===== config.mk =====
export PLATFORM = asap7
export DESIGN_NAME = barrett_reduce_pipe
export DESIGN_NICKNAME = d
export VERILOG_FILES = /design/src/rtl/barrett_reduce_pipe.sv
export SDC_FILE = /design/constraint.sdc
export NUM_CORES = 1
export LEC_CHECK = 0
export BUFFER_PORTS_ARGS = -buffer_cell BUFx2_ASAP7_75t_R
export CAP_MARGIN = 20
export CORE_ASPECT_RATIO = 1.25
export CORE_MARGIN = 1.5
export CORE_UTILIZATION = 30
export CORNER = BC
export CTS_BUF_LIST = BUFx16f_ASAP7_75t_R
export CTS_CLUSTER_SIZE = 28
export DETAILED_ROUTE_END_ITERATION = 6
export GPL_TIMING_DRIVEN = 0
export PLACE_DENSITY = 0.52
export SYNTH_ARGS = -nofsm -noshare
export SYNTH_HDL_FRONTEND = slang
export SYNTH_SLANG_ARGS = --single-unit

===== constraint.sdc =====
# times in ps, capacitances in fF
create_clock -name clk -period 810 [get_ports clk]
set_clock_uncertainty 10 [all_clocks]
set_input_delay 40.5 -clock clk [delete_from_list [all_inputs] [get_ports clk]]
set_output_delay 40.5 -clock clk [all_outputs]
set_load 0.5 [all_outputs]

===== src/rtl/barrett_reduce_pipe.sv =====
// barrett_reduce_pipe: pipelined Barrett reduction c mod Q, whole-pipe valid/ready stall.
// Define BARRETT_FINAL_SUB_EN to add the final correction stage (output in [0,Q)).
module barrett_reduce_pipe #(
  parameter int Q         = 3329,
  parameter int Q_WIDTH   = 12,
  parameter int IN_WIDTH  = 32,
  parameter int TAG_WIDTH = 8
) (
  input  logic                 clk,
  input  logic                 rst_n,
  input  logic                 in_valid,
  output logic                 in_ready,
  input  logic [IN_WIDTH-1:0]  in_data,
  input  logic [TAG_WIDTH-1:0] in_tag,
  output logic                 out_valid,
  input  logic                 out_ready,
  output logic [Q_WIDTH:0]     out_data,
  output logic [TAG_WIDTH-1:0] out_tag
);
  localparam int K    = IN_WIDTH;
  localparam int LOGQ = $clog2(Q + 1) - 1;
  localparam int MU_W = K - LOGQ + 1;
  localparam int PW   = IN_WIDTH + MU_W;
  localparam int RW   = Q_WIDTH + 1;
  localparam logic [63:0] MU64 = (64'd1 << K) / 64'(Q);
  localparam logic [MU_W-1:0] MU = MU64[MU_W-1:0];
  localparam logic [RW-1:0] QR = RW'(Q);

  logic adv;

  logic                 v1;
  logic [PW-1:0]        p1;
  logic [IN_WIDTH-1:0]  c1;
  logic [TAG_WIDTH-1:0] tag1;

  logic                 v2;
  logic [RW-1:0]        t2;
  logic [RW-1:0]        c2;
  logic [TAG_WIDTH-1:0] tag2;

  logic                 v3;
  logic [RW-1:0]        r3;
  logic [TAG_WIDTH-1:0] tag3;

  logic [PW-1:0]        p_next;
  logic [MU_W-1:0]      qh;
  logic [MU_W+RW-1:0]   t_full;

  assign adv      = !out_valid | out_ready;
  assign in_ready = adv;

  assign p_next = {{MU_W{1'b0}}, in_data}
                * {{IN_WIDTH{1'b0}}, MU};
  assign qh     = p1[PW-1:K];
  assign t_full = {{RW{1'b0}}, qh}
                * {{MU_W{1'b0}}, QR};

  // Only the quotient estimate and the low residue bits matter downstream.
  logic unused_bits;
  assign unused_bits = ^{p1[K-1:0], c1[IN_WIDTH-1:RW],
                         t_full[MU_W+RW-1:RW]};

  always_ff @(posedge clk or negedge rst_n) begin
    if (!rst_n) begin
      v1   <= 1'b0;
      p1   <= '0;
      c1   <= '0;
      tag1 <= '0;
      v2   <= 1'b0;
      t2   <= '0;
      c2   <= '0;
      tag2 <= '0;
      v3   <= 1'b0;
      r3   <= '0;
      tag3 <= '0;
    end else if (adv) begin
      v1   <= in_valid & in_ready;
      p1   <= p_next;
      c1   <= in_data;
      tag1 <= in_tag;
      v2   <= v1;
      t2   <= t_full[RW-1:0];
      c2   <= c1[RW-1:0];
      tag2 <= tag1;
      v3   <= v2;
      r3   <= c2 - t2;
      tag3 <= tag2;
    end
  end

`ifdef BARRETT_FINAL_SUB_EN
  logic                 v4;
  logic [RW-1:0]        r4;
  logic [TAG_WIDTH-1:0] tag4;

  always_ff @(posedge clk or negedge rst_n) begin
    if (!rst_n) begin
      v4   <= 1'b0;
      r4   <= '0;
      tag4 <= '0;
    end else if (adv) begin
      v4   <= v3;
      r4   <= (r3 >= QR) ? r3 - QR : r3;
      tag4 <= tag3;
    end
  end

  assign out_valid = v4;
  assign out_data  = r4;
  assign out_tag   = tag4;
`else
  assign out_valid = v3;
  assign out_data  = r3;
  assign out_tag   = tag3;
`endif

endmodule


Word-level counts from Yosys, hierarchy flattened
Cells that the tools add are included.
- bits in registers: 132
- input port bits: 44
- output and inout bits: 23
- logic and storage cells: 17
- $add $sub $neg: 1
- multipliers: 2
- bitwise operators: 2
- reductions and logical operators: 1
- operators with widths (kind ; count):
    32-bit by 21-bit multiplier with 53-bit output (second input constant) ; 1
    21-bit by 12-bit multiplier with 13-bit output (second input constant) ; 1
    13-bit subtractor ; 1
    1-bit bitwise AND ; 1
    1-bit zero test ; 1
    1-bit bitwise OR ; 1

Logic depth before layout (Yosys ltp)
Gate-level depths: netlist of run 1.
- word-level depth: 3
- mapped depth: 25
- mapped depth without buffers: 23

Least setup slack after synthesis of run 1
No wires, ideal clock.
- path kind: input port to flip-flop
- from: input in_data[10]
- to: register p1[44]
- setup time: 15.4 ps
- arrival time: 700.7 ps
- data required time: 784.6 ps
- setup slack: 84.0 ps
- cell stages on the path: 23
- buffers on the path: 2
- cell sequence: BUFx2 > INVx1 > FAx1 > INVx1 > FAx1 > FAx1 > FAx1 > FAx1 > INVx1 > FAx1 > INVx1 > FAx1 > BUFx2 > OR2x2 > AND4x1 > AND2x2 > AO221x1 > AO21x1 > AO221x1 > OA211x2 > OR2x6 > OR4x1 > NAND3x1
- word-level cells in the longest chain between the ends: 1
- ends and longest elaborated chain (element ; RTL line ; text):
    start: declaration ; 13 ; input logic [IN_WIDTH-1:0] in_data,
    32-bit by 21-bit multiplier with 53-bit output ; 53 ; * {{IN_WIDTH{1'b0}}, MU};
    end signal: assignment ; 78 ; p1 <= p_next;
    end: declaration ; 32 ; logic [PW-1:0] p1;
No other way between the ends.
A chain may end at the register's enable or synchronous reset.

Final worst setup path of run 1
- from: input in_data[11]
- to: register p1[44]
The elaborated chain is that of the path after synthesis.

==> flow_metrics.env, run 1 <==
export IMPL_status="finished clean"
export IMPL_ctsResizeCount=0
export IMPL_period_share_pct=95.2
export IMPL_drt_initial_drc_count=349
export IMPL_gp_congestion=0.587
export IMPL_grt_pass1_wl_mm=7.99
export IMPL_clock_path_buffers=2
export IMPL_dr_pass1_iters=4
export IMPL_rows=113
export IMPL_criticalPathCategory="in -> reg"
export IMPL_critPathLaunch="in_data[11]"
export IMPL_nFillCells=3561
export IMPL_final_nets=2343
export IMPL_relSlewSlack_pct=52.6
export IMPL_drt_total_wl_mm=5.17
export IMPL_core_area_um2=746
export IMPL_multi_input_area_um2=166
export IMPL_reg2reg_slack_ps=422
export IMPL_synthArstFlopShare_pct=100
export IMPL_io_buffers=58
export IMPL_reg2reg_depth=17
export IMPL_grt_overflow=0
export IMPL_synth_ff_type="DFFASRHQNx1"
export IMPL_tightest_slew_ps=152
export IMPL_required_ps=822
export IMPL_critPathMaxFanout=10
export IMPL_grt_max_degree=42
export IMPL_drv_slew=0
export IMPL_finalHoldViolCount=0
export IMPL_mostFrequentLayoutCell="INVx1"
export IMPL_yosysWarnings=1
export IMPL_r2r_start="t2[0]"
export IMPL_setup_violations=0
export IMPL_cts_root_buf="BUFx16f"
export IMPL_synth_top_area_share_pct=28.1
export IMPL_chipHeight_um=33.7
export IMPL_routedWlPerCell_um=2.33
export IMPL_vias_per_cell=6.60
export IMPL_dieArea_um2=926
export IMPL_max_freq_mhz=1300
export IMPL_vias=14650
export IMPL_max_cap_viol_count=0
export IMPL_min_delay_start="in_tag[2]"
export IMPL_grt_usage_pct=6.81
export IMPL_hold_class="in -> reg"
export IMPL_dpl_cell_area_um2=241
export IMPL_ys_seq_area_share_pct=15.5
export IMPL_setup_tns_ps=0
export IMPL_area_growth_synth_to_final_pct=8.91
export IMPL_h_tree_depth=3
export IMPL_r2r_end="out_data[11]"
export IMPL_min_period_ps=771
export IMPL_numCtsBuffers=9
export IMPL_first_global_vias=13910
export IMPL_syn_area_per_cell_um2=0.124
export IMPL_final_layout_size_suffix_gt1_share_pct=34.5
export IMPL_rsz0062_at_grt="false"
export IMPL_synth_seq_cells=92
export IMPL_netlist_area_um2=226
export IMPL_critPathCaptureType="flip-flop"
export IMPL_ys_types=45
export IMPL_clock_latency_ps=40
export IMPL_clkTransAtPathRegs_ps=10
export IMPL_io_pins=67
export IMPL_ff_latch_area_um2=34.9
export IMPL_final_area_um2=246
export IMPL_antenna_cells=0
export IMPL_cts_sinks=92
export IMPL_initial_core_util_pct=30.2
export IMPL_most_common_layout_cells="452 x INVx1, 311 x FAx1, 155 x AND2x2, 122 x BUFx2, 112 x XNOR2x2"
export IMPL_worstPathArrival_ps=783
export IMPL_ant_nets=0
export IMPL_yosysTopAreaCell="FAx1"
export IMPL_dp_hpwl_mm=4.63
export IMPL_fp_dieW_um=27.5
export IMPL_synthTopCellsByArea="FAx1 28%, DFFASRHQNx1 15%, INVx1 8.7%, XNOR2x2 8.0%, XOR2x2 7.7%"
export IMPL_utilization_pct=32.9
export IMPL_fin_hold_ws_ps=4.63
export IMPL_netlist_instances=1814
export IMPL_cts_tree="done"
export IMPL_startpoint_type="primary input"
export IMPL_crit_end="p1[44]"
export IMPL_drc=0
==> cell families after synthesis <==
family / share of synthesized area, %
buf+inv: 11.1
other cells: 0.0194
flops: 15.5
fa+ha+maj: 30.9
simple gates: 16.0
xor+xnor: 15.8
compound gates: 10.8
==> layer usage <==
layer  track usage (%)  wire, um
M4               0.763       331
M6                   0         0
M3                15.6      2910
M2                15.4      1870
M7                   0         0
M5               0.768        59
==> worst max-delay path, stage by stage <==
cell and delay, ps:
BUFx2 20, INVx1 37, FAx1 68, INVx1 35, FAx1 63, FAx1 56
FAx1 56, FAx1 40, INVx1 15, FAx1 29, INVx1 14, FAx1 55
BUFx2 27, OR2x2 19, AND4x1 18, AND2x2 17, AO221x1 26, AO21x1 18
AO221x1 22, OA211x2 24, OR2x6 21, OR4x1 29, NAND3x1 14
==> Yosys cell counts, types with 23 or more instances <==
library cell,n
AND2x2,155
AND3x1,33
AO21x1,83
AOI21x1,29
BUFx2,63
DFFASRHQNx1,92
FAx1,311
INVx1,451
MAJx2,48
NAND2x1,79
NOR2x1,60
OA21x2,51
OR2x2,23
XNOR2x2,112
XOR2x2,109
==> sequential cells by signal (all words and copies together), names as in the netlist <==
name and count:
out_valid 1, c1 13, v1 1, tag1 8, out_tag 8, tag2 8
c2 13, out_data 13, p1 13, t2 13, v2 1
==> worst min path at each step <==
stage,cells after the start,to
2_1_floorplan,0,c1[0]
3_3_place_gp,1,out_valid
3_5_place_dp,1,out_valid
4_1_cts,2,tag1[2]
5_1_grt,2,tag1[5]
6_report,2,tag1[2]
==> repair_timing <==
item	CTS	global route
endpoints found under the setup margin	0	6
hold buffers	1	0
setup buffers	0	11
hold endpoints to repair	11	0
==> layout make-up <==
| cell class | count | area share [%] |
|---|---|---|
| buffer | 66 | 2.05 |
| clock inverter | 7 | 0.297 |
| inverter | 454 | 8.11 |
| clock buffer | 9 | 1.18 |
| multi-input combinational | 1201 | 67.4 |
| tie | 92 | 1.64 |
| timing repair buffer | 72 | 2.40 |
| sequential | 92 | 14.2 |
| tap | 226 | 2.68 |
==> per-stage QoR <==
| step | worst slack (ps) | instances |
|---|---|---|
| global placement | -30.0 | 2189 |
| finish | 38.5 | 2219 |
| global route | 15.8 | 2219 |
| floorplan | 84.0 | 1905 |
| detailed placement | -32.4 | 2191 |
| CTS | 7.52 | 2208 |
Power of run 1 is not shown: default switching activity piles up to over one toggle a cycle in this logic, so the estimate is an artifact.
==> run 2: changes to the inputs <==
Settings changed: CORE_MARGIN 1.5 to default, REMOVE_ABC_BUFFERS from default to 1.
==> run 2 against run 1 <==
First-iteration DRC count up 2.3%. Routed wire length down 3.8%. Via count down 1.2%.
==> flow_metrics.env, run 2 (synthesis gave the netlist of run 1 again) <==
export IMPL_status="finished clean"
export IMPL_wl_m3_mm=2.77
export IMPL_fin_cells=2170
export IMPL_hold_buffers=0
export IMPL_area_growth_synth_to_final_pct=7.54
export IMPL_critPathMaxFanout=9
export IMPL_final_layout_size_suffix_gt1_share_pct=32.8
export IMPL_drt_initial_drc_count=357
export IMPL_final_nets=2294
export IMPL_grt_max_degree=56
export IMPL_crit_chain="BUFx2, INVx1, FAx1, INVx1, FAx1, FAx1, INVx1, FAx1, INVx1, FAx1, INVx1, FAx1, FAx1, XOR2x2, AND4x1, AND3x1, AND3x1, AO21x1, AO221x1, AO21x1, AO221x1, XOR2x2, AO21x1"
export IMPL_cts_root_buf="BUFx16f"
export IMPL_dp_hpwl_mm=4.38
export IMPL_drv_slew=0
export IMPL_setup_slack_ps=26.5
export IMPL_ctsResizeCount=0
export IMPL_crit_top_cell="FAx1"
export IMPL_h_tree_depth=3
export IMPL_startpoint_type="primary input"
export IMPL_worstPathArrival_ps=796
export IMPL_tightest_slew_ps=222
export IMPL_min_period_ps=784
export IMPL_top_layer="M5"
export IMPL_io_pins=67
export IMPL_nFillCells=3524
export IMPL_setup_violations=0
export IMPL_max_cap_viol_count=0
export IMPL_antenna_cells=0
export IMPL_wirelength_m2_mm=1.77
export IMPL_wl_m4_um=403
export IMPL_dp_slack_ps=-87.6
export IMPL_numCtsBuffers=9
export IMPL_utilization_pct=32.5
export IMPL_setup_tns_ps=0
export IMPL_gp_congestion=0.591
export IMPL_vias_per_cell=6.67
export IMPL_cts_tree="done"
export IMPL_required_ps=823
export IMPL_max_freq_mhz=1280
export IMPL_grt_usage_pct=7.17
export IMPL_relSlewSlack_pct=30.7
export IMPL_vias=14468
export IMPL_grt_overflow=0
export IMPL_hold_class="in -> async"
export IMPL_clkTransAtPathRegs_ps=9
export IMPL_rsz0062_at_grt="false"
export IMPL_rows=113
export IMPL_dr_pass1_iters=4
export IMPL_clock_path_buffers=2
export IMPL_fp_dieW_um=26.5
export IMPL_chipHeight_um=32.7
export IMPL_path_depth=23
export IMPL_mostFrequentLayoutCell="INVx1"
export IMPL_criticalPathCategory="in -> reg"
export IMPL_io_buffers=66
export IMPL_drc=0
export IMPL_path_buf_inv=6
export IMPL_reg2reg_depth=17
export IMPL_ff_latch_area_um2=34.9
export IMPL_most_common_layout_cells="453 x INVx1, 311 x FAx1, 155 x AND2x2, 112 x XNOR2x2, 109 x XOR2x2"
export IMPL_placed_cells=2137
export IMPL_core_area_um2=746
export IMPL_grt_pass1_wl_mm=7.88
export IMPL_dieArea_um2=866
export IMPL_slowest_delay_ps=88
export IMPL_finalHoldViolCount=0
export IMPL_routedWlPerCell_um=2.29
export IMPL_initial_core_util_pct=30.2
export IMPL_critPathCaptureType="flip-flop"
export IMPL_period_share_pct=96.7
export IMPL_clock_latency_ps=39
export IMPL_critical_path_top_delay_family="adder cells"
export IMPL_first_global_vias=13983
export IMPL_ant_nets=0
export IMPL_crit_path_top_delay_cell="FAx1"
export IMPL_drt_total_wl_mm=4.98
export IMPL_cts_sinks=92
export IMPL_multi_input_area_um2=166
run 2: final timing paths:
path	from	slack, ps	end
min in group clk	in_tag[3]	5	tag1[3]
max in group asynchronous	rst_n	694	v1
worst min-delay path	rst_n	1	out_tag[2]
worst max register to register	t2[0]	424	out_data[11]
worst max-delay path	in_data[18]	26	p1[42]
worst min register to register	v2	27	out_valid
run 2: timing repair:
item | 4_1_cts | 5_1_grt
setup endpoints to repair | 13 | 6
setup buffers | 6 | 11
pin swaps | 3 | 4
gates cloned | 0 | 0
run 2: metrics by stage:
step / area (um^2) / hold slack, ps
floorplan: 225 / 13.6
global placement: 236 / 26.2
detailed placement: 238 / 27.2
CTS: 242 / 1.21
global route: 243 / 1.98
finish: 243 / 1.41
run 2: layout make-up:
cell class / count / share of cell area (%)
Tie cell: 92 / 1.66
Multi-Input combinational cell: 1201 / 68.3
Inverter: 454 / 8.23
Clock inverter: 7 / 0.180
Clock buffer: 9 / 1.19
Sequential cell: 92 / 14.4
Tap cell: 226 / 2.72
Timing Repair Buffer: 89 / 3.34
run 2: per-layer routing:
layer,vias up,GRT usage (%)
M1,4908,-
M2,8792,16.5
M3,731,16.0
M4,37,1.26
M5,0,0.765
M6,0,0
M7,-,0
run 2: worst reg2reg max path, stage delays in order, from the launching register on:
cell and delay (ps):
DFFASRHQNx1 44, INVx1 12, AND2x2 21, MAJx2 22, MAJx2 22, MAJx2 22
MAJx2 22, FAx1 15, INVx1 12, FAx1 17, INVx1 12, FAx1 24
INVx1 15, FAx1 27, MAJx2 23, MAJx2 18, XNOR2x2 20, AO21x1 13
Power of run 2 is left out for the same reason.
==> run 3: changes to the inputs <==
Settings changed: CTS_BUF_LIST BUFx16f_ASAP7_75t_R to default.
==> run 3 against run 2 <==
Cell area is essentially flat. Critical path depth shrank 1. Non-clock buffer count grew 12. Clock-buffer cell count grew 4. Via count shrank 0.21%. First-iteration DRC count shrank 0.28%. Hold slack gained 6.2 ps. Global-route usage is essentially flat. Sequential share of layout area is essentially flat. Highest routed layer unchanged. Core utilization is essentially flat.
==> flow_metrics.env, run 3 (synthesis gave the netlist of run 1 again) <==
export IMPL_grt_pass1_wl_mm=7.89
export IMPL_clkTransAtPathRegs_ps=13
export IMPL_vias=14438
export IMPL_ctsResizeCount=0
export IMPL_startpoint_type="primary input"
export IMPL_reg2reg_depth=16
export IMPL_cts_root_buf="BUFx8"
export IMPL_most_common_layout_cells="450 x INVx1, 311 x FAx1, 155 x AND2x2, 112 x XNOR2x2, 109 x XOR2x2"
export IMPL_path_buf_inv=3
export IMPL_crit_top_cell="FAx1"
export IMPL_drt_initial_drc_count=356
export IMPL_critPathMaxFanout=11
export IMPL_area_growth_synth_to_final_pct=7.47
export IMPL_critPathCaptureType="flip-flop"
export IMPL_io_buffers=66
export IMPL_utilization_pct=32.5
export IMPL_max_cap_viol_count=0
export IMPL_crit_chain="BUFx2, INVx1, FAx1, FAx1, XNOR2x2, OA211x2, AO21x1, OA21x2, FAx1, INVx1, FAx1, FAx1, XOR2x2, AND4x1, AND4x1, AO221x1, AO21x1, AO221x1, OA211x2, OR2x6, XOR2x2, AO21x1"
export IMPL_rows=113
export IMPL_crit_path_top_delay_cell="FAx1"
export IMPL_finalHoldViolCount=0
export IMPL_gp_congestion=0.591
export IMPL_slowest_delay_ps=133
export IMPL_period_share_pct=95.2
export IMPL_drv_slew=0
export IMPL_placed_cells=2137
export IMPL_io_pins=67
export IMPL_grt_max_degree=56
export IMPL_clock_latency_ps=42
export IMPL_crit_end="p1[36]"
export IMPL_dieArea_um2=866
export IMPL_cts_tree="done"
export IMPL_final_layout_size_suffix_gt1_share_pct=33.3
export IMPL_h_tree_depth=3
export IMPL_path_depth=22
export IMPL_min_period_ps=771
export IMPL_grt_usage_pct=7.18
export IMPL_dr_pass1_iters=4
export IMPL_routedWlPerCell_um=2.28
export IMPL_tightest_slew_ps=223
export IMPL_required_ps=828
export IMPL_rsz0062_at_grt="false"
export IMPL_grt_overflow=0
export IMPL_critical_path_top_delay_family="adder cells"
export IMPL_initial_core_util_pct=30.2
export IMPL_clock_path_buffers=2
export IMPL_setup_tns_ps=0
export IMPL_numCtsBuffers=9
export IMPL_ant_nets=0
export IMPL_core_area_um2=746
export IMPL_r2r_end="out_data[11]"
export IMPL_fp_dieW_um=26.5
export IMPL_setup_violations=0
export IMPL_status="finished clean"
export IMPL_worstPathArrival_ps=789
export IMPL_drt_total_wl_mm=4.98
export IMPL_max_freq_mhz=1300
export IMPL_mostFrequentLayoutCell="INVx1"
export IMPL_critPathLaunch="in_data[7]"
export IMPL_final_nets=2306
export IMPL_reg2reg_slack_ps=426
export IMPL_chipHeight_um=32.7
export IMPL_drc=0
export IMPL_relSlewSlack_pct=30.3
export IMPL_antenna_cells=0
export IMPL_dp_hpwl_mm=4.38
export IMPL_r2r_start="c2[0]"
export IMPL_vias_per_cell=6.62
export IMPL_criticalPathCategory="in -> reg"
export IMPL_first_global_vias=14028
export IMPL_cts_sinks=92
export IMPL_hold_class="in -> async"
export IMPL_fin_cells=2182
[run 3: changes by cell type in the layout (fill, tap and decap cells not counted)]
cell | previous run | this run
INVx1 | 453 | 450
BUFx2 | 66 | 79
INVx2 | 2 | 1
BUFx3 | 17 | 19
BUFx16f | 13 | 4
BUFx12 | 0 | 1
BUFx8 | 0 | 9
[run 3: worst min-delay path by stage]
stage	end	slack, ps	cells past startpoint
floorplan	c1[0]	14	0
detailed placement	out_valid	27	1
global placement	out_valid	26	1
CTS	out_tag[2]	8	2
finish	out_tag[2]	8	2
global route	out_tag[2]	8	2
[run 3: timing repair]
action | 4_1_cts | 5_1_grt
setup endpoints to repair | 13 | 6
hold endpoints to repair | 15 | 0
setup buffers | 5 | 14
pin swaps | 2 | 5
hold buffers | 10 | 0
[run 3: layer usage]
metal / GRT usage (%) / routed length (um)
M7: 0 / 0
M2: 16.5 / 1770
M6: 0 / 0
M5: 0.793 / 43
M3: 16.0 / 2760
M4: 1.27 / 402
[run 3: area by class of cell]
cell class	instances	area [um^2]
tie cells	92	4.02
repair buffers	101	9.01
multi-input cells	1201	166
clock buffers	13	2.03
flip-flops and latches	92	34.9
inverters	454	20.0
clock inverters	3	0.248
well taps	226	6.59
fillers	3529	504
[run 3: worst register-to-register path: cells and delay by family, from the launching register on]
kind / cells / stage delay (ps)
DFF: 1 / 52
buffers and inverters: 3 / 39
and+or+nand+nor: 1 / 26
AOI/OAI and AO/OA: 1 / 13
adders and majority gates: 10 / 211
xor gates and xnor gates: 1 / 20
[run 3: metrics by stage]
stage                     hold slack [ps]  area (um^2)  worst slack (ps)
final                                7.63          242              38.6
after global routing                 7.60          242              6.25
after floorplan                      13.6          225              69.3
after detailed placement             27.2          238             -87.6
after global placement               26.2          236             -89.2
after CTS                            7.57          241              4.22
Power of run 3 is left out for the same reason.
